File: src/rtl/arbiter_rr_fsm_if.sv
// Request/grant bundle between requesters and the N-way arbiter.
//   req         - request vector, bit i = requester i
//   mode        - 0 fixed priority, 1 round-robin
//   grant       - registered one-hot grant
//   grant_valid - any grant bit set
//   grant_id    - index of granted requester (0 when idle)
//   timeout     - one-cycle pulse on forced release
// Modports: master = requester side, slave = arbiter side.
interface arbiter_rr_fsm_if #(
    parameter int unsigned N   = 4,
    parameter int unsigned IDW = $clog2(N)
);
    logic [N-1:0]   req;
    logic           mode;
    logic [N-1:0]   grant;
    logic           grant_valid;
    logic [IDW-1:0] grant_id;
    logic           timeout;

    modport master (
        output req,
        output mode,
        input  grant,
        input  grant_valid,
        input  grant_id,
        input  timeout
    );

    modport slave (
        input  req,
        input  mode,
        output grant,
        output grant_valid,
        output grant_id,
        output timeout
    );
endinterface

File: src/rtl/arbiter_rr_fsm.sv
// N-way request arbiter with runtime fixed-priority / round-robin selection.
// A grant is issued from IDLE, held while the winner keeps requesting, and
// always followed by at least one idle cycle before the next grant.
// Ports:
//   clock   - system clock, rising edge
//   reset_n - asynchronous active-low reset
//   arb     - arbiter_rr_fsm_if.slave (req, mode in; grant, grant_valid,
//             grant_id, timeout out; all outputs registered)
// Optional feature macro: ARB_TIMEOUT_EN
//   defined   - grant is force-released after MAX_HOLD cycles, timeout pulses
//   undefined - grant held indefinitely, timeout tied to 0
module arbiter_rr_fsm #(
    parameter int unsigned N        = 4,
    parameter int unsigned IDW      = $clog2(N),
    parameter int unsigned MAX_HOLD = 16
) (
    input  logic             clock,
    input  logic             reset_n,
    arbiter_rr_fsm_if.slave  arb
);

    // Elaboration-time parameter sanity check.
    if (N < 2 || N > 16 || MAX_HOLD < 1) begin : g_param_check
        $error("arbiter_rr_fsm: N must be 2..16 and MAX_HOLD >= 1");
    end

    typedef enum logic {
        ST_IDLE  = 1'b0,
        ST_GRANT = 1'b1
    } state_e;

    // Lowest set index of r (0 when r is empty; caller gates on |r).
    function automatic logic [IDW-1:0] pick_fixed(input logic [N-1:0] r);
        logic [IDW-1:0] w;
        w = '0;
        for (int i = int'(N) - 1; i >= 0; i--) begin
            if (r[IDW'(i)]) w = IDW'(i);
        end
        return w;
    endfunction

    // First set index at or above ptr, wrapping N-1 -> 0. Scanning offsets
    // from high to low lets the smallest offset overwrite last.
    function automatic logic [IDW-1:0] pick_rr(input logic [N-1:0]   r,
                                               input logic [IDW-1:0] ptr);
        logic [IDW-1:0] w;
        int             idx;
        w = '0;
        for (int i = int'(N) - 1; i >= 0; i--) begin
            idx = (int'(ptr) + i) % int'(N);
            if (r[IDW'(idx)]) w = IDW'(idx);
        end
        return w;
    endfunction

    state_e         state_q,       state_d;
    logic [N-1:0]   grant_q,       grant_d;
    logic           grant_valid_q, grant_valid_d;
    logic [IDW-1:0] grant_id_q,    grant_id_d;
    logic [IDW-1:0] rr_ptr_q,      rr_ptr_d;
    logic [IDW-1:0] win_c;

`ifdef ARB_TIMEOUT_EN
    localparam int unsigned HCW = (MAX_HOLD > 1) ? $clog2(MAX_HOLD) : 1;
    logic [HCW-1:0] hold_cnt_q, hold_cnt_d;
    logic           timeout_q,  timeout_d;
`endif

    // State and output registers.
    always_ff @(posedge clock or negedge reset_n) begin
        if (!reset_n) begin
            state_q       <= ST_IDLE;
            grant_q       <= '0;
            grant_valid_q <= 1'b0;
            grant_id_q    <= '0;
            rr_ptr_q      <= '0;
`ifdef ARB_TIMEOUT_EN
            hold_cnt_q    <= '0;
            timeout_q     <= 1'b0;
`endif
        end else begin
            state_q       <= state_d;
            grant_q       <= grant_d;
            grant_valid_q <= grant_valid_d;
            grant_id_q    <= grant_id_d;
            rr_ptr_q      <= rr_ptr_d;
`ifdef ARB_TIMEOUT_EN
            hold_cnt_q    <= hold_cnt_d;
            timeout_q     <= timeout_d;
`endif
        end
    end

    // Next-state and next-output logic.
    always_comb begin
        state_d       = state_q;
        grant_d       = grant_q;
        grant_valid_d = grant_valid_q;
        grant_id_d    = grant_id_q;
        rr_ptr_d      = rr_ptr_q;
        win_c         = arb.mode ? pick_rr(arb.req, rr_ptr_q) : pick_fixed(arb.req);
`ifdef ARB_TIMEOUT_EN
        hold_cnt_d    = hold_cnt_q;
        timeout_d     = 1'b0;
`endif

        case (state_q)
            ST_IDLE: begin
                if (|arb.req) begin
                    state_d       = ST_GRANT;
                    grant_d       = N'(1) << win_c;
                    grant_valid_d = 1'b1;
                    grant_id_d    = win_c;
                    // Pointer advances in both modes so a switch to
                    // round-robin continues after the last winner.
                    rr_ptr_d      = (win_c == IDW'(N - 1)) ? '0 : win_c + IDW'(1);
`ifdef ARB_TIMEOUT_EN
                    hold_cnt_d    = '0;
`endif
                end
            end
            ST_GRANT: begin
                if (!arb.req[grant_id_q]) begin
                    state_d       = ST_IDLE;
                    grant_d       = '0;
                    grant_valid_d = 1'b0;
                    grant_id_d    = '0;
                end
`ifdef ARB_TIMEOUT_EN
                else if (hold_cnt_q == HCW'(MAX_HOLD - 1)) begin
                    // Forced release; requester must re-arbitrate from IDLE.
                    state_d       = ST_IDLE;
                    grant_d       = '0;
                    grant_valid_d = 1'b0;
                    grant_id_d    = '0;
                    timeout_d     = 1'b1;
                end else begin
                    hold_cnt_d    = hold_cnt_q + HCW'(1);
                end
`endif
            end
        endcase
    end

    assign arb.grant       = grant_q;
    assign arb.grant_valid = grant_valid_q;
    assign arb.grant_id    = grant_id_q;
`ifdef ARB_TIMEOUT_EN
    assign arb.timeout     = timeout_q;
`else
    assign arb.timeout     = 1'b0;
`endif

endmodule
File: src/flat_wrapper.sv
// flat-port wrapper written by rule: the top's interface ports become plain ports
module arbiter_rr_fsm_flat 
#(
    parameter int unsigned N        = 4,
    parameter int unsigned IDW      = $clog2(N),
    parameter int unsigned MAX_HOLD = 16
)
  (clock, reset_n, arb_req, arb_mode, arb_grant, arb_grant_valid, arb_grant_id, arb_timeout);
  arbiter_rr_fsm_if #(.N(N), .IDW(IDW)) arb_i ();
  input  logic clock;
  input  logic reset_n;
  input wire logic [$bits(arb_i.req)-1:0] arb_req;
  input wire logic [$bits(arb_i.mode)-1:0] arb_mode;
  output wire logic [$bits(arb_i.grant)-1:0] arb_grant;
  output wire logic [$bits(arb_i.grant_valid)-1:0] arb_grant_valid;
  output wire logic [$bits(arb_i.grant_id)-1:0] arb_grant_id;
  output wire logic [$bits(arb_i.timeout)-1:0] arb_timeout;
  assign arb_i.req = arb_req;
  assign arb_i.mode = arb_mode;
  assign arb_grant = arb_i.grant;
  assign arb_grant_valid = arb_i.grant_valid;
  assign arb_grant_id = arb_i.grant_id;
  assign arb_timeout = arb_i.timeout;
  arbiter_rr_fsm #(.N(N), .IDW(IDW), .MAX_HOLD(MAX_HOLD)) u_core (.clock(clock), .reset_n(reset_n), .arb(arb_i));
endmodule
File: config.mk
export PLATFORM = asap7
export DESIGN_NAME = arbiter_rr_fsm_flat
export DESIGN_NICKNAME = d
export VERILOG_FILES = /design/src/rtl/arbiter_rr_fsm_if.sv /design/src/rtl/arbiter_rr_fsm.sv /design/src/flat_wrapper.sv
export SDC_FILE = /design/constraint.sdc
export NUM_CORES = 1
export LEC_CHECK = 0
export ABC_AREA = 1
export BUFFER_PORTS_ARGS = -buffer_cell BUFx2_ASAP7_75t_R
export CAP_MARGIN = 15
export CORE_MARGIN = 0.75
export CORE_UTILIZATION = 49
export CORNER = TC
export DETAILED_ROUTE_END_ITERATION = 10
export PLACE_DENSITY = 0.75
export SYNTH_ARGS = -nofsm -noshare
export SYNTH_HDL_FRONTEND = slang
export SYNTH_SLANG_ARGS = --single-unit
File: constraint.sdc
# times in ps, capacitances in fF
create_clock -name clock -period 313 [get_ports clock]
set_clock_uncertainty 20 [all_clocks]
set_input_delay 31.3 -clock clock [delete_from_list [all_inputs] [get_ports clock]]
set_output_delay 31.3 -clock clock [all_outputs]
set_load 0.5 [all_outputs]
File: asap7_excerpts/config.mk
# Some lines of asap7/config.mk
# The design's config.mk overrides what is set with ?=.
export DONT_USE_CELLS          = *x1p*_ASAP7* *xp*_ASAP7*
export DONT_USE_CELLS          += SDF* ICG*
export PLACE_DENSITY ?= 0.60
export MIN_ROUTING_LAYER       ?= M2
export MIN_CLK_ROUTING_LAYER   ?= M4
export MAX_ROUTING_LAYER       ?= M7
File: asap7_excerpts/tech.lef
# Some lines of asap7/lef/asap7_tech_1x_201209.lef
LAYER M2
  TYPE ROUTING ;
  DIRECTION HORIZONTAL ;
  WIDTH 0.018 ;
  PITCH 0.045 0.036 ;
END M2
LAYER M3
  TYPE ROUTING ;
  DIRECTION VERTICAL ;
  PITCH 0.036 ;
  WIDTH 0.018 ;
END M3
LAYER M4
  TYPE ROUTING ;
  DIRECTION HORIZONTAL ;
  PITCH 0.048 ;
  WIDTH 0.024 ;
END M4
LAYER M5
  TYPE ROUTING ;
  DIRECTION VERTICAL ;
  PITCH 0.048 ;
  WIDTH 0.024 ;
END M5
LAYER M6
  TYPE ROUTING ;
  DIRECTION HORIZONTAL ;
  PITCH 0.064 ;
  WIDTH 0.032 ;
END M6
LAYER M7
  TYPE ROUTING ;
  DIRECTION VERTICAL ;
  PITCH 0.064 ;
  WIDTH 0.032 ;
  TYPE ROUTING ;
  DIRECTION VERTICAL ;
END M7
# Some lines of asap7/lef/asap7sc7p5t_28_R_1x_220121a.lef
SITE asap7sc7p5t
  CLASS CORE ;
  SIZE 0.054 BY 0.270 ;
END asap7sc7p5t
File: asap7_excerpts/setRC.tcl
# Some lines of asap7/setRC.tcl
# Resistance in kohm and capacitance in fF, per um of wire. Final timing uses extracted values instead.
set_layer_rc -layer M2 -resistance 4.62311E-02 -capacitance 1.84542E-01
set_layer_rc -layer M3 -resistance 3.63251E-02 -capacitance 1.53955E-01
set_layer_rc -layer M4 -resistance 2.03083E-02 -capacitance 1.89434E-01
set_layer_rc -layer M5 -resistance 1.93005E-02 -capacitance 1.71593E-01
set_layer_rc -layer M6 -resistance 1.18619E-02 -capacitance 1.76146E-01
set_layer_rc -layer M7 -resistance 1.25311E-02 -capacitance 1.47030E-01
set_wire_rc -signal -resistance 3.23151E-02 -capacitance 1.73323E-01
set_wire_rc -clock -resistance 5.13971E-02 -capacitance 1.44549E-01
File: asap7_excerpts/cells.lib
/* Parts of the Liberty data used for synthesis and timing (excerpt, values as in the source).
   Cells: for some kinds of gate, the type with the most total area after synthesis (run 1). It also
   covers part of the worst setup path after layout (run 1). Delay tables are given for some arcs of
   that path, cut to the rows and columns near its slews and loads. Of an arc's conditions, only
   those that set its delay on the path are kept. Units and nominal conditions, the same in each
   file, are given once. Everything else is left out. */
/* asap7/lib/NLDM/asap7sc7p5t_AO_RVT_TT_nldm_211120.lib.gz */
library (asap7sc7p5t_AO_RVT_TT_nldm_211120) {
  delay_model : table_lookup;
  capacitive_load_unit (1,ff);
  leakage_power_unit : "1pW";
  time_unit : "1ps";
  voltage_unit : "1V";
  nom_temperature : 25;
  nom_voltage : 0.7;
  operating_conditions (PVT_0P7V_25C) {
    process : 1;
    temperature : 25;
    voltage : 0.7;
  }
  cell (AO21x1_ASAP7_75t_R) {
    area : 0.08748;
    leakage_power () {
      value : 121.333;
    }
    pin (Y) {
      direction : output;
      function : "(A1 * A2) + (B)";
      max_capacitance : 46.08;
    }
    pin (A1) {
      direction : input;
      capacitance : 0.556025;
      rise_capacitance : 0.556025;
      fall_capacitance : 0.547479;
    }
    pin (A2) {
      direction : input;
      capacitance : 0.57002;
      rise_capacitance : 0.57002;
      fall_capacitance : 0.56961;
    }
    pin (B) {
      direction : input;
      capacitance : 0.570737;
      rise_capacitance : 0.56451;
      fall_capacitance : 0.570737;
    }
  }
}
/* asap7/lib/NLDM/asap7sc7p5t_INVBUF_RVT_TT_nldm_220122.lib.gz */
library (asap7sc7p5t_INVBUF_RVT_TT_nldm_211120) {
  lu_table_template (delay_template_7x7_x1) {
    variable_1 : input_net_transition;
    variable_2 : total_output_net_capacitance;
  }
  cell (BUFx6f_ASAP7_75t_R) {
    area : 0.1458;
    pin (Y) {
      direction : output;
      function : "A";
      max_capacitance : 184.32;
      timing () {
        related_pin : "A";
        timing_sense : positive_unate;
        timing_type : combinational;
        cell_fall (delay_template_7x7_x1) {
          index_1 ("20, 40, 80");
          index_2 ("5.76, 11.52");
          values ( \
            "23.4789, 27.2467", \
            "29.6023, 33.501", \
            "38.1133, 42.1747" \
          );
        }
      }
    }
    pin (A) {
      direction : input;
      capacitance : 1.20287;
      rise_capacitance : 1.20169;
      fall_capacitance : 1.20287;
    }
  }
  cell (INVx1_ASAP7_75t_R) {
    area : 0.04374;
    leakage_power () {
      value : 51.1588;
    }
    pin (Y) {
      direction : output;
      function : "!A";
      max_capacitance : 46.08;
      timing () {
        related_pin : "A";
        timing_sense : negative_unate;
        timing_type : combinational;
        cell_rise (delay_template_7x7_x1) {
          index_1 ("5, 10, 20, 40");
          index_2 ("0.72, 1.44");
          values ( \
            "6.90715, 9.84125", \
            "8.69936, 11.6159", \
            "11.5932, 15.2686", \
            "15.6899, 20.6986" \
          );
        }
      }
    }
    pin (A) {
      direction : input;
      capacitance : 0.619928;
      rise_capacitance : 0.619928;
      fall_capacitance : 0.619647;
    }
  }
}
/* asap7/lib/NLDM/asap7sc7p5t_OA_RVT_TT_nldm_211120.lib.gz */
library (asap7sc7p5t_OA_RVT_TT_nldm_211120) {
  lu_table_template (delay_template_7x7_x1) {
    variable_1 : input_net_transition;
    variable_2 : total_output_net_capacitance;
  }
  cell (OAI21x1_ASAP7_75t_R) {
    area : 0.11664;
    leakage_power () {
      value : 140.085;
    }
    pin (Y) {
      direction : output;
      function : "(!A1 * !A2) + (!B)";
      max_capacitance : 46.08;
      timing () {
        related_pin : "B";
        timing_sense : negative_unate;
        timing_type : combinational;
        when : "(!A1 * A2)";
        cell_fall (delay_template_7x7_x1) {
          index_1 ("10, 20");
          index_2 ("1.44, 2.88, 5.76");
          values ( \
            "11.8825, 16.1018, 24.424", \
            "15.0063, 19.373, 27.5656" \
          );
        }
      }
    }
    pin (A1) {
      direction : input;
      capacitance : 1.1124;
      rise_capacitance : 1.1124;
      fall_capacitance : 1.09705;
    }
    pin (A2) {
      direction : input;
      capacitance : 0.952497;
      rise_capacitance : 0.952497;
      fall_capacitance : 0.952422;
    }
    pin (B) {
      direction : input;
      capacitance : 1.25069;
      rise_capacitance : 1.24855;
      fall_capacitance : 1.25069;
    }
  }
}
/* asap7/lib/NLDM/asap7sc7p5t_SEQ_RVT_TT_nldm_220123.lib */
library (asap7sc7p5t_SEQ_RVT_TT_nldm_220123) {
  lu_table_template (delay_template_7x7) {
    variable_1 : input_net_transition;
    variable_2 : total_output_net_capacitance;
  }
  cell (DFFASRHQNx1_ASAP7_75t_R) {
    area : 0.37908;
    leakage_power () {
      value : 288.555;
    }
    pin (QN) {
      direction : output;
      function : "IQN";
      max_capacitance : 46.08;
      timing () {
        related_pin : "CLK";
        timing_sense : non_unate;
        timing_type : rising_edge;
        cell_fall (delay_template_7x7) {
          index_1 ("5, 10, 20, 40");
          index_2 ("1.44, 2.88, 5.76");
          values ( \
            "58.133, 67.2161, 80.6453", \
            "59.8579, 68.9454, 82.3745", \
            "63.2169, 72.3062, 85.7377", \
            "68.8819, 77.9739, 91.4094" \
          );
        }
      }
    }
    pin (CLK) {
      direction : input;
      capacitance : 0.462899;
      rise_capacitance : 0.462899;
      fall_capacitance : 0.461096;
    }
    pin (D) {
      direction : input;
      capacitance : 0.561679;
      rise_capacitance : 0.561679;
      fall_capacitance : 0.558755;
    }
    pin (RESETN) {
      direction : input;
      capacitance : 0.73979;
      rise_capacitance : 0.73979;
      fall_capacitance : 0.737324;
    }
    pin (SETN) {
      direction : input;
      capacitance : 1.07945;
      rise_capacitance : 1.07724;
      fall_capacitance : 1.07945;
    }
    ff (IQN,IQNN) {
      clear : "!SETN";
      clocked_on : "CLK";
      next_state : "!D";
      preset : "!RESETN";
    }
  }
}
/* asap7/lib/NLDM/asap7sc7p5t_SIMPLE_RVT_TT_nldm_211120.lib.gz */
library (asap7sc7p5t_SIMPLE_RVT_TT_nldm_211120) {
  lu_table_template (delay_template_7x7_x1) {
    variable_1 : input_net_transition;
    variable_2 : total_output_net_capacitance;
  }
  cell (AND2x2_ASAP7_75t_R) {
    area : 0.08748;
    pin (Y) {
      direction : output;
      function : "(A * B)";
      max_capacitance : 92.16;
      timing () {
        related_pin : "A";
        timing_sense : positive_unate;
        timing_type : combinational;
        cell_fall (delay_template_7x7_x1) {
          index_1 ("10, 20");
          index_2 ("1.44, 2.88");
          values ( \
            "21.725, 24.9537", \
            "25.4196, 28.5315" \
          );
        }
      }
    }
    pin (A) {
      direction : input;
      capacitance : 0.483326;
      rise_capacitance : 0.483326;
      fall_capacitance : 0.470103;
    }
    pin (B) {
      direction : input;
      capacitance : 0.526322;
      rise_capacitance : 0.526025;
      fall_capacitance : 0.526322;
    }
  }
  cell (NAND2x1_ASAP7_75t_R) {
    area : 0.08748;
    leakage_power () {
      value : 91.2355;
    }
    pin (Y) {
      direction : output;
      function : "(!A) + (!B)";
      max_capacitance : 46.08;
    }
    pin (A) {
      direction : input;
      capacitance : 0.990183;
      rise_capacitance : 0.990183;
      fall_capacitance : 0.953971;
    }
    pin (B) {
      direction : input;
      capacitance : 0.990331;
      rise_capacitance : 0.988843;
      fall_capacitance : 0.990331;
    }
  }
  cell (NAND3x1_ASAP7_75t_R) {
    area : 0.16038;
    pin (Y) {
      direction : output;
      function : "(!A) + (!B) + (!C)";
      max_capacitance : 46.08;
      timing () {
        related_pin : "A";
        timing_sense : negative_unate;
        timing_type : combinational;
        cell_rise (delay_template_7x7_x1) {
          index_1 ("20, 40");
          index_2 ("1.44, 2.88");
          values ( \
            "18.0417, 23.9237", \
            "24.0707, 31.2752" \
          );
        }
      }
    }
    pin (A) {
      direction : input;
      capacitance : 1.29358;
      rise_capacitance : 1.29249;
      fall_capacitance : 1.29358;
    }
    pin (B) {
      direction : input;
      capacitance : 1.26033;
      rise_capacitance : 1.26033;
      fall_capacitance : 1.20717;
    }
    pin (C) {
      direction : input;
      capacitance : 1.208;
      rise_capacitance : 1.208;
      fall_capacitance : 1.14982;
    }
  }
  cell (NOR2x2_ASAP7_75t_R) {
    area : 0.1458;
    pin (Y) {
      direction : output;
      function : "(!A * !B)";
      max_capacitance : 92.16;
      timing () {
        related_pin : "A";
        timing_sense : negative_unate;
        timing_type : combinational;
        cell_rise (delay_template_7x7_x1) {
          index_1 ("5, 10, 20");
          index_2 ("1.44, 2.88");
          values ( \
            "9.42473, 12.3153", \
            "10.9319, 13.8412", \
            "13.3093, 16.5588" \
          );
        }
      }
    }
    pin (A) {
      direction : input;
      capacitance : 1.93079;
      rise_capacitance : 1.86264;
      fall_capacitance : 1.93079;
    }
    pin (B) {
      direction : input;
      capacitance : 2.05083;
      rise_capacitance : 2.05083;
      fall_capacitance : 2.04352;
    }
  }
}
# The excerpt's cells in the synthesized netlist (run 1)
# synth_cell_usage
lib_cell	n	area_um2
DFFASRHQNx1	10	3.791
OAI21x1	10	1.166
AO21x1	11	0.962
NAND2x1	10	0.875
INVx1	19	0.831
AND2x2	6	0.525
NAND3x1	1	0.160
NOR2x2	1	0.146
types not in the excerpt (15)	30	3.368
total	98	11.824

# Worst setup path after layout (run 1), arc by arc
# Extracted parasitics: loads include the wires, and delays are computed at the effective capacitance, not at the whole load.
# layout_path_start
path_kind	register to register
launch_clk_at_ps	39.7
# layout_path_arcs
lib_cell	arc	edge_in_out	input_wire_delay_ps	in_slew_ps	fanout	load_fF	cell_delay_ps
DFFASRHQNx1	CLK to QN	rise to fall	0.0	19.9	2	2.00	66.6
BUFx6f	A to Y	fall to fall	0.2	32.4	5	9.05	28.6
XOR2x1	A to Y	fall to fall	1.6	17.8	3	3.06	31.7
OAI21x1	B to Y	fall to rise	0.2	34.6	2	2.91	20.0
BUFx3	A to Y	rise to rise	0.3	33.7	1	1.09	23.4
NAND2x1	A to Y	rise to fall	0.1	8.6	1	0.69	8.3
INVx1	A to Y	fall to rise	0.1	12.2	1	1.29	11.7
OAI21x1	B to Y	rise to fall	0.1	14.9	2	2.42	16.3
NAND3x1	A to Y	fall to rise	0.2	21.5	2	1.54	18.8
INVx1	A to Y	rise to fall	0.2	35.5	2	1.20	15.3
AND2x2	A to Y	fall to fall	0.1	16.7	1	2.08	25.5
NOR2x2	A to Y	fall to rise	0.2	12.9	1	0.70	10.1
# layout_capture
arrival_ps	319.1
required_time_ps	315.6
slack_ps	-3.5

==> results_dict.tcl, run 1 <==
set metrics [dict create \
    status "complete, but fails checks" \
    failed_checks "setup timing" \
    grt_remaining_overflow 0 \
    summed_instance_area_of_the_synthesized_netlist_um2 11.8 \
    power_density_nw_per_um2 22500 \
    synth_common_cells "INVx1_ASAP7_75t_R (19), AO21x1_ASAP7_75t_R (11), DFFASRHQNx1_ASAP7_75t_R (10), NAND2x1_ASAP7_75t_R (10), OAI21x1_ASAP7_75t_R (10)" \
    drt_pass1_iterations 2 \
    timing.final.setup_violations 2 \
    synth_ff_type "DFFASRHQNx1_ASAP7_75t_R" \
    layout_min_cycle_time_ps 316 \
    drv_slew 0 \
    worst_setup_path_end_kind "flip-flop" \
    power.total_uw 348 \
    worstPathMaxFanout 5 \
    row_count 17 \
    clock_sinks 10 \
    ys_types 23 \
    routabilityCongestion 0.492 \
    cts.reportedPaths.clkPinSlew_ps 20 \
    critical-path-slowest-cell "DFFASRHQNx1_ASAP7_75t_R" \
    detail_route.drc_violations 0 \
    crit_required_ps 316 \
    final-instance-count-excl-fill 169 \
    gr-usage-all-layers_pct 7.04 \
    whs_ps 12.4 \
    final.setup.worst_slack_ps -3.46 \
    n_fill_cell 139 \
    dpl.hpwl_um 176 \
    startpoint_type "flip-flop" \
    post-route-period-util_pct 101 \
    slew_headroom_pct 74.8 \
    grt_first_pass_wirelength_um 369 \
    insertedDiodeCount 0 \
    yosysMostFrequentCell "INVx1_ASAP7_75t_R" \
    cts_tree "done" \
    fp.coreArea_um2 22.3 \
    r2r_slack_ps -3 \
    arrival_time_at_the_worst_endpoint_ps 319 \
    vdd_drop_max_uv 8920 \
    detailroute.via_count 902 \
    max_freq_mhz 3160 \
    library_cell_with_the_largest_summed_area_after_synthesis "DFFASRHQNx1_ASAP7_75t_R" \
    cts-root-to-sink-buffers 2 \
    timing.setup.tns_ps -4.43 \
    total_leakage_power_uw 0.0108 \
    cts_buffers 3 \
    via_per_inst 5.34 \
    utilization_pct 69.2 \
    cap_violations 0 \
    port_buffers 13 \
    drtAntennaViolNets 0 \
    synth_seq_cells 10 \
    die_width_um 6.41 \
    grt_start_max_net_pins 11 \
    cp_slowest_stage_delay_ps 67 \
    root_buffer "BUFx2_ASAP7_75t_R" \
    critical_path_class "flip-flop to flip-flop" \
    place.detailed.instances 159 \
    hp-class "input port to async pin" \
    final_net_count 143 \
    wl_m3_um 109 \
    wire_length_on_m4_um 21 \
    number_of_placed_i_o_pins 15 \
    routed_wirelength_um 220 \
    dr.first_iter.drc_count 5 \
    syn_inst 98 \
    initial_core_utilization_pct 53.0 \
    finalHoldViolCount 0 \
    proportion_of_netlist_area_held_by_the_largest_area_contributor_pct 32.1 \
    die_area_um2 41.1 \
    yosysSeqAreaShare_pct 32.1 \
    grt_setup_unrepaired "true" \
    synth-async-reset-ratio_pct 100 \
    cts.htree.levels 1 \
    die_height_um 6.41 \
    first_global_vias 902 \
    wire_per_inst_um 1.30 \
    synth_warnings 1 \
    fraction_of_final_layout_cells_sized_beyond_drive_strength_1_pct 33.3 \
    syn_area_per_cell_um2 0.121 \
    path_cells "BUFx6f, XOR2x1, OAI21x1, BUFx3, NAND2x1, INVx1, OAI21x1, NAND3x1, INVx1, AND2x2, NOR2x2" \
    syn_to_final_growth_pct 30.5 \
    max_slew.worst_pin.slew_ps 80.5 \
    later_pin_clock_latency_in_the_skew_report_ps 40 \
    wl_m2_um 85 \
    synth.top_cells.by_area "DFFASRHQNx1_ASAP7_75t_R (32%), OAI21x1_ASAP7_75t_R (9.9%), AO21x1_ASAP7_75t_R (8.1%), NAND2x1_ASAP7_75t_R (7.4%), INVx1_ASAP7_75t_R (7.0%)" \
]
## repair_timing
item / 4_1_cts / 5_1_grt
endpoints found under the setup margin: 1 / 8
gates cloned: 1 / 0
hold buffers: 3 / 0
setup buffers: 2 / 0
endpoints found under the hold margin: 10 / 0
resized for setup: 0 / 1
## final cells by class
cell class / count / area [µm²] / share of cell area, %
inverter: 20 / 0.977 / 6.33
tap: 34 / 0.991 / 6.43
sequential: 10 / 3.79 / 24.6
multi-input combinational: 63 / 6.62 / 42.9
timing repair buffer: 27 / 2.17 / 14.1
clock buffer: 4 / 0.394 / 2.55
tie: 11 / 0.481 / 3.12
## final timing paths
| path | to | from | cells after the start |
|---|---|---|---|
| worst max-delay path | u_core.rr_ptr_q[1] | u_core.rr_ptr_q[0] | 11 |
| worst min-delay path | u_core.arb.grant_valid | reset_n | 4 |
| worst max register to register | u_core.rr_ptr_q[1] | u_core.rr_ptr_q[0] | 11 |
| worst min register to register | u_core.arb.grant[0] | u_core.arb.grant[0] | 1 |
| max in group asynchronous | u_core.arb.grant[0] | reset_n | 4 |
| min in group clock | u_core.state_q | arb_req[3] | 4 |
## logic make-up (layout without fill, tap and decap cells)
family | Yosys count | in the layout | synth area share, %
simple gates | 32 | 32 | 26.4
compound gates | 29 | 29 | 26.3
buf+inv | 23 | 51 | 11.7
flops | 10 | 10 | 32.1
other cells | 2 | 11 | 0.740
xor+xnor | 2 | 2 | 2.84
## metrics by stage
stage               area [µm²]  setup slack [ps]
finish                    15.4             -3.46
global route              15.4             -14.2
floorplan                 12.2              4.95
global placement          14.5              1.85
CTS                       15.4             -4.50
detailed placement        14.5             -3.25
## cell usage in the layout (no fill, tap or decap), types with 5 or more instances in the layout
cell type and n:
BUFx2_ASAP7_75t_R 20, NOR2x1_ASAP7_75t_R 8, INVx1_ASAP7_75t_R 19, DFFASRHQNx1_ASAP7_75t_R 10, NAND2x1_ASAP7_75t_R 10, TIEHIx1_ASAP7_75t_R 10, AO21x1_ASAP7_75t_R 11, AND2x2_ASAP7_75t_R 6
BUFx3_ASAP7_75t_R 9, OAI21x1_ASAP7_75t_R 10, AOI21x1_ASAP7_75t_R 5
## worst max-delay path, delay by kind of cell (launching register included)
| kind | cells | cell delay, ps |
|---|---|---|
| compound gates | 2 | 36 |
| xor+xnor | 1 | 32 |
| buf+inv | 4 | 79 |
| flops | 1 | 67 |
| simple gates | 4 | 63 |
## routing by layer
metal  track usage, %  part of all wire, %
M3               14.5                   50
M5               1.16                  1.4
M7                  0                    0
M6                  0                    0
M4               2.85                  9.5
M2               15.7                   39
## where the power goes
group	total (µW)	leakage, µW	internal, µW	switching (µW)
logic	238	0.00872	106	132
registers	76.2	0.00168	60.0	16.2
clock network	33.6	0.000443	20.4	13.2
## sequential cells by signal, indices dropped and copies added (netlist names)
register                cells
u_core.rr_ptr_q             2
u_core.arb.grant_valid      1
u_core.arb.grant            4
u_core.arb.grant_id         2
u_core.state_q              1
Note: power is estimated with default switching activity, not from simulation.
==> run 2, diff against run 1 <==
--- a/config.mk
+++ b/config.mk
@@ -9,10 +9,10 @@
 export BUFFER_PORTS_ARGS = -buffer_cell BUFx2_ASAP7_75t_R
 export CAP_MARGIN = 15
 export CORE_MARGIN = 0.75
-export CORE_UTILIZATION = 49
+export CORE_UTILIZATION = 50
 export CORNER = TC
 export DETAILED_ROUTE_END_ITERATION = 10
-export PLACE_DENSITY = 0.75
+export PLACE_DENSITY = 0.76
 export SYNTH_ARGS = -nofsm -noshare
 export SYNTH_HDL_FRONTEND = slang
 export SYNTH_SLANG_ARGS = --single-unit
==> run 2 against run 1 <==
Effect of this change:
- the run still ends with setup timing unresolved
- sequential share of layout area up 0.093 points
- final area down 0.38%
- highest routed layer unchanged
- critical endpoint unchanged
- wire length down 3.6%
- clock-buffer cell count unchanged
- hold slack about the same
==> results_dict.tcl, run 2 (synthesis results as in run 1) <==
set metrics [dict create \
    cts.reportedPaths.clkPinSlew_ps 21 \
    startpoint_type "flip-flop" \
    die_width_um 6.36 \
    fraction_of_final_layout_cells_sized_beyond_drive_strength_1_pct 32.6 \
    grt_start_max_net_pins 11 \
    gr-usage-all-layers_pct 6.87 \
    worst_r2r_endpoint "u_core.rr_ptr_q[1]" \
    hp-class "input port to async pin" \
    cts_buffers 3 \
    worst_r2r_path_depth 10 \
    die_height_um 6.36 \
    root_buffer "BUFx2_ASAP7_75t_R" \
    finalHoldViolCount 0 \
    cts.htree.levels 1 \
    drt_pass1_iterations 2 \
    number_of_placed_i_o_pins 15 \
    drtAntennaViolNets 0 \
    cap_violations 0 \
    critical_path_class "flip-flop to flip-flop" \
    detail_route.drc_violations 0 \
    first_global_vias 855 \
    cts_tree "done" \
    final-instance-count-excl-fill 169 \
    port_buffers 13 \
    wire_per_inst_um 1.25 \
    status "complete, but fails checks" \
    initial_core_utilization_pct 53.6 \
    crit_required_ps 328 \
    insertedDiodeCount 0 \
    slew_headroom_pct 82.5 \
    row_count 17 \
    detailroute.via_count 930 \
    postCtsResizedCells 0 \
    layout.cells.most_common "BUFx2_ASAP7_75t_R" \
    total_leakage_power_uw 0.0108 \
    worst_setup_path_end_kind "flip-flop" \
    grt_first_pass_wirelength_um 360 \
    failed_checks "setup timing" \
    grt_setup_unrepaired "true" \
    stdcell_area_um2 15.4 \
    final_net_count 143 \
    max_ffs_per_register 4 \
    max_slew.worst_pin.slew_ps 56.1 \
    timing.setup.tns_ps -0.0967 \
    whs_ps 12.5 \
    routabilityCongestion 0.496 \
    via_per_inst 5.50 \
    mostFrequentLayoutCells "BUFx2_ASAP7_75t_R (20), INVx1_ASAP7_75t_R (19), AO21x1_ASAP7_75t_R (11)" \
    power_density_nw_per_um2 22600 \
    routed_wirelength_um 212 \
    timing.rr.start "u_core.rr_ptr_q[0]" \
    later_pin_clock_latency_in_the_skew_report_ps 40 \
    max_freq_mhz 3190 \
    place.detailed.instances 161 \
    vdd_drop_max_uv 7720 \
    worstPathMaxFanout 5 \
    r2r_slack_ps -0.1 \
    post-route-period-util_pct 100 \
    dr.first_iter.drc_count 11 \
    drv_slew 0 \
    arrival_time_at_the_worst_endpoint_ps 328 \
    cts-root-to-sink-buffers 2 \
    utilization_pct 69.7 \
    clock_sinks 10 \
    timing.final.setup_violations 1 \
    layout_min_cycle_time_ps 313 \
    grt_remaining_overflow 0 \
    fp.coreArea_um2 22.1 \
    dpl.hpwl_um 179 \
    final.setup.worst_slack_ps -0.0967 \
    post_dp_cell_area_um2 14.7 \
    die_area_um2 40.5 \
    syn_to_final_growth_pct 30.0 \
]
[run 2: cell types whose count changed in the layout (fill, tap and decap cells not counted)]
cell and change:
NOR2x1_ASAP7_75t_R +1, NOR2x2_ASAP7_75t_R -1
[run 2: critical path: stages, from the launching register on]
cell	delay (ps)
DFFASRHQNx1_ASAP7_75t_R	65
BUFx6f_ASAP7_75t_R	27
XOR2x1_ASAP7_75t_R	33
OAI21x1_ASAP7_75t_R	27
NAND2x2_ASAP7_75t_R	19
NOR2x1_ASAP7_75t_R	13
NAND2x1_ASAP7_75t_R	13
AOI21x1_ASAP7_75t_R	12
OAI21x1_ASAP7_75t_R	31
AND2x2_ASAP7_75t_R	33
NOR2x2_ASAP7_75t_R	11
[run 2: area by class of cell]
| class | count | area, µm² |
|---|---|---|
| Clock buffer | 4 | 0.394 |
| Fill cell | 125 | 6.69 |
| Inverter | 20 | 0.977 |
| Multi-Input combinational cell | 63 | 6.56 |
| Sequential cell | 10 | 3.79 |
| Tap cell | 34 | 0.991 |
| Tie cell | 11 | 0.481 |
| Timing Repair Buffer | 27 | 2.17 |
[run 2: timing repair]
action                                  in CTS  in global routing
hold buffers                                 3                  0
pin swaps                                    1                  6
setup buffers                                1                  0
endpoints found under the setup margin       1                  7
cloned                                       1                  0
endpoints found under the hold margin       10                  0
[run 2: how the worst max path moves through the flow]
stage,from,slack [ps],cells past startpoint,end
2_1_floorplan,u_core.rr_ptr_q[0],5,10,u_core.arb.grant[1]
3_3_place_gp,u_core.rr_ptr_q[0],7,11,u_core.rr_ptr_q[1]
3_5_place_dp,u_core.rr_ptr_q[0],2,11,u_core.rr_ptr_q[1]
4_1_cts,u_core.rr_ptr_q[0],1,10,u_core.rr_ptr_q[1]
5_1_grt,u_core.rr_ptr_q[0],-12,10,u_core.rr_ptr_q[1]
6_report,u_core.rr_ptr_q[0],-0.1,10,u_core.rr_ptr_q[1]
[run 2: power breakdown]
group	internal (µW)	leakage, µW	switching (µW)
Clock	20.4	0.000443	13.5
Sequential	59.9	0.00168	12.2
Combinational	106	0.00864	136
Total	186	0.0108	161
[run 2: metrics by stage]
stage	setup slack [ps]	power, µW
4_1_cts	1.09	348
6_report	-0.0967	347
3_3_place_gp	7.19	308
5_1_grt	-12.3	362
3_5_place_dp	1.58	312
2_1_floorplan	4.95	264
[run 2: per-layer routing]
layer,wire length (µm),global-route usage (%),part of all wire (%)
M5,6,1.49,2.8
M7,0,0,0
M4,18,2.78,8.5
M2,81,14.8,38
M6,0,0,0
M3,105,14.3,50
==> run 3, diff against run 2 <==
--- a/config.mk
+++ b/config.mk
@@ -8,7 +8,7 @@
 export ABC_AREA = 1
 export BUFFER_PORTS_ARGS = -buffer_cell BUFx2_ASAP7_75t_R
 export CAP_MARGIN = 15
-export CORE_MARGIN = 0.75
+export CORE_MARGIN = 1.5
 export CORE_UTILIZATION = 50
 export CORNER = TC
 export DETAILED_ROUTE_END_ITERATION = 10
==> run 3 against run 2 <==
Effect of this change:
- the flow still finishes with violations (setup timing)
- sequential power rose by 5.5%
- sequential cell count did not move
- final cell count fell by 0.59%
- utilization fell by 0.13 points
- final area fell by 0.19%
- critical endpoint is now u_core.arb.grant[1]
- largest cell class unchanged
==> results_dict.tcl, run 3 (synthesis results as in run 1) <==
set metrics [dict create \
    syn_to_final_growth_pct 29.7 \
    multiInputGateArea_um2 6.68 \
    max_slew.worst_pin.slew_ps 85.0 \
    detailroute.via_count 900 \
    n_fill_cell 137 \
    grt_remaining_overflow 0 \
    cts.htree.levels 1 \
    slew_headroom_pct 73.4 \
    cap_violations 0 \
    worst_r2r_path_depth 10 \
    arrival_time_at_the_worst_endpoint_ps 315 \
    insertedDiodeCount 0 \
    vdd_drop_max_uv 7670 \
    seq_area_um2 3.79 \
    status "complete, but fails checks" \
    grt_first_pass_wirelength_um 383 \
    fraction_of_final_layout_cells_sized_beyond_drive_strength_1_pct 33.6 \
    number_of_placed_i_o_pins 15 \
    mostFrequentLayoutCells "BUFx2_ASAP7_75t_R (19), INVx1_ASAP7_75t_R (18), AO21x1_ASAP7_75t_R (11)" \
    utilization_pct 69.5 \
    hp-class "input port to async pin" \
    cts_tree "done" \
    root_buffer "BUFx2_ASAP7_75t_R" \
    max_ffs_per_register 4 \
    crit_required_ps 313 \
    worst_r2r_endpoint "u_core.arb.grant[1]" \
    fp.coreArea_um2 22.1 \
    first_global_vias 863 \
    detail_route.drc_violations 0 \
    final.setup.worst_slack_ps -2.31 \
    post-route-period-util_pct 101 \
    gr-usage-all-layers_pct 4.90 \
    later_pin_clock_latency_in_the_skew_report_ps 39 \
    die_area_um2 61.8 \
    cts_buffers 3 \
    drt_pass1_iterations 2 \
    timing.rr.start "u_core.rr_ptr_q[0]" \
    power_density_nw_per_um2 22100 \
    cts-root-to-sink-buffers 2 \
    layout.cells.most_common "BUFx2_ASAP7_75t_R" \
    cts.reportedPaths.clkPinSlew_ps 18 \
    dpl.hpwl_um 179 \
    routed_wirelength_um 222 \
    clock_sinks 10 \
    routabilityCongestion 0.482 \
    via_per_inst 5.36 \
    wire_per_inst_um 1.32 \
    grt_start_max_net_pins 11 \
    dr.first_iter.drc_count 10 \
    critical_path_class "flip-flop to flip-flop" \
    max_freq_mhz 3170 \
    grt_setup_unrepaired "true" \
    die_height_um 7.86 \
    drtAntennaViolNets 0 \
    grt.m3_usage_pct 8.90 \
    final_net_count 143 \
    worstPathMaxFanout 5 \
    timing.setup.tns_ps -2.85 \
    row_count 17 \
    worst_setup_path_end_kind "flip-flop" \
    drv_slew 0 \
    layout_min_cycle_time_ps 315 \
    gr-usage-m2_pct 11.1 \
    global_route.peak_usage_layer "M2" \
    r2r_slack_ps -2 \
    port_buffers 13 \
    initial_core_utilization_pct 53.6 \
    finalHoldViolCount 0 \
    total_leakage_power_uw 0.0108 \
    timing.final.setup_violations 2 \
    startpoint_type "flip-flop" \
    die_width_um 7.86 \
    global_route.usage.m4_pct 2.75 \
    failed_checks "setup timing" \
]
run 3: changes by cell type in the layout (fill, tap and decap cells not counted), sizes merged:
| cell | delta |
|---|---|
| BUF | -1 |
run 3: timing repair:
action                                 CTS  global route
setup buffers                            2             0
setup endpoints to repair                1             8
hold buffers                             2             1
endpoints found under the hold margin   10             8
pin swaps                                2             7
gates cloned                             1             0
resized for setup                        2             2
run 3: worst max-delay path by stage:
stage | startpoint | end
2_1_floorplan | u_core.rr_ptr_q[0] | u_core.arb.grant[1]
3_3_place_gp | u_core.rr_ptr_q[0] | u_core.rr_ptr_q[1]
3_5_place_dp | u_core.rr_ptr_q[0] | u_core.rr_ptr_q[1]
4_1_cts | u_core.rr_ptr_q[0] | u_core.arb.grant[1]
5_1_grt | u_core.rr_ptr_q[0] | u_core.arb.grant[1]
6_report | u_core.rr_ptr_q[0] | u_core.arb.grant[1]
run 3: layer usage:
| layer | routed length [µm] | share of wire, % |
|---|---|---|
| M2 | 83 | 37 |
| M5 | 9 | 4.1 |
| M6 | 0 | 0 |
| M3 | 105 | 47 |
| M7 | 0 | 0 |
| M4 | 23 | 10 |
run 3: layout make-up:
class / count / area share [%]
Tie cell: 11 / 3.14
Tap cell: 34 / 6.46
Inverter: 20 / 6.46
Timing Repair Buffer: 27 / 14.3
Sequential cell: 10 / 24.7
Clock buffer: 3 / 1.43
Multi-Input combinational cell: 63 / 43.5
run 3: power by group:
| part | switching, µW | internal, µW | leakage, µW |
|---|---|---|---|
| Clock | 11.5 | 9.85 | 0.000205 |
| Sequential | 16.1 | 60.1 | 0.00168 |
| Combinational | 134 | 108 | 0.00893 |
run 3: per-stage QoR:
step,setup WS [ps],total power (µW),area (µm²),instances,hold slack (ps)
after floorplan,4.95,264,12.2,107,-9.86
after global placement,-1.38,304,14.5,159,14.3
after detailed placement,-4.48,306,14.5,159,14.7
after CTS,-0.583,337,15.2,167,0.380
after global routing,-11.6,354,15.3,168,14.7
final,-2.31,340,15.3,168,16.3
run 3: critical path, stage by stage, from the launching register on:
cell and delay [ps]:
DFFASRHQNx1_ASAP7_75t_R 64, BUFx6f_ASAP7_75t_R 27, XOR2x1_ASAP7_75t_R 32, OAI21x1_ASAP7_75t_R 24, NAND2x2_ASAP7_75t_R 18, NOR2x1_ASAP7_75t_R 13
NAND2x1_ASAP7_75t_R 14, AOI21x1_ASAP7_75t_R 14, OAI21x1_ASAP7_75t_R 33, NAND2x2_ASAP7_75t_R 19, OAI21x1_ASAP7_75t_R 16
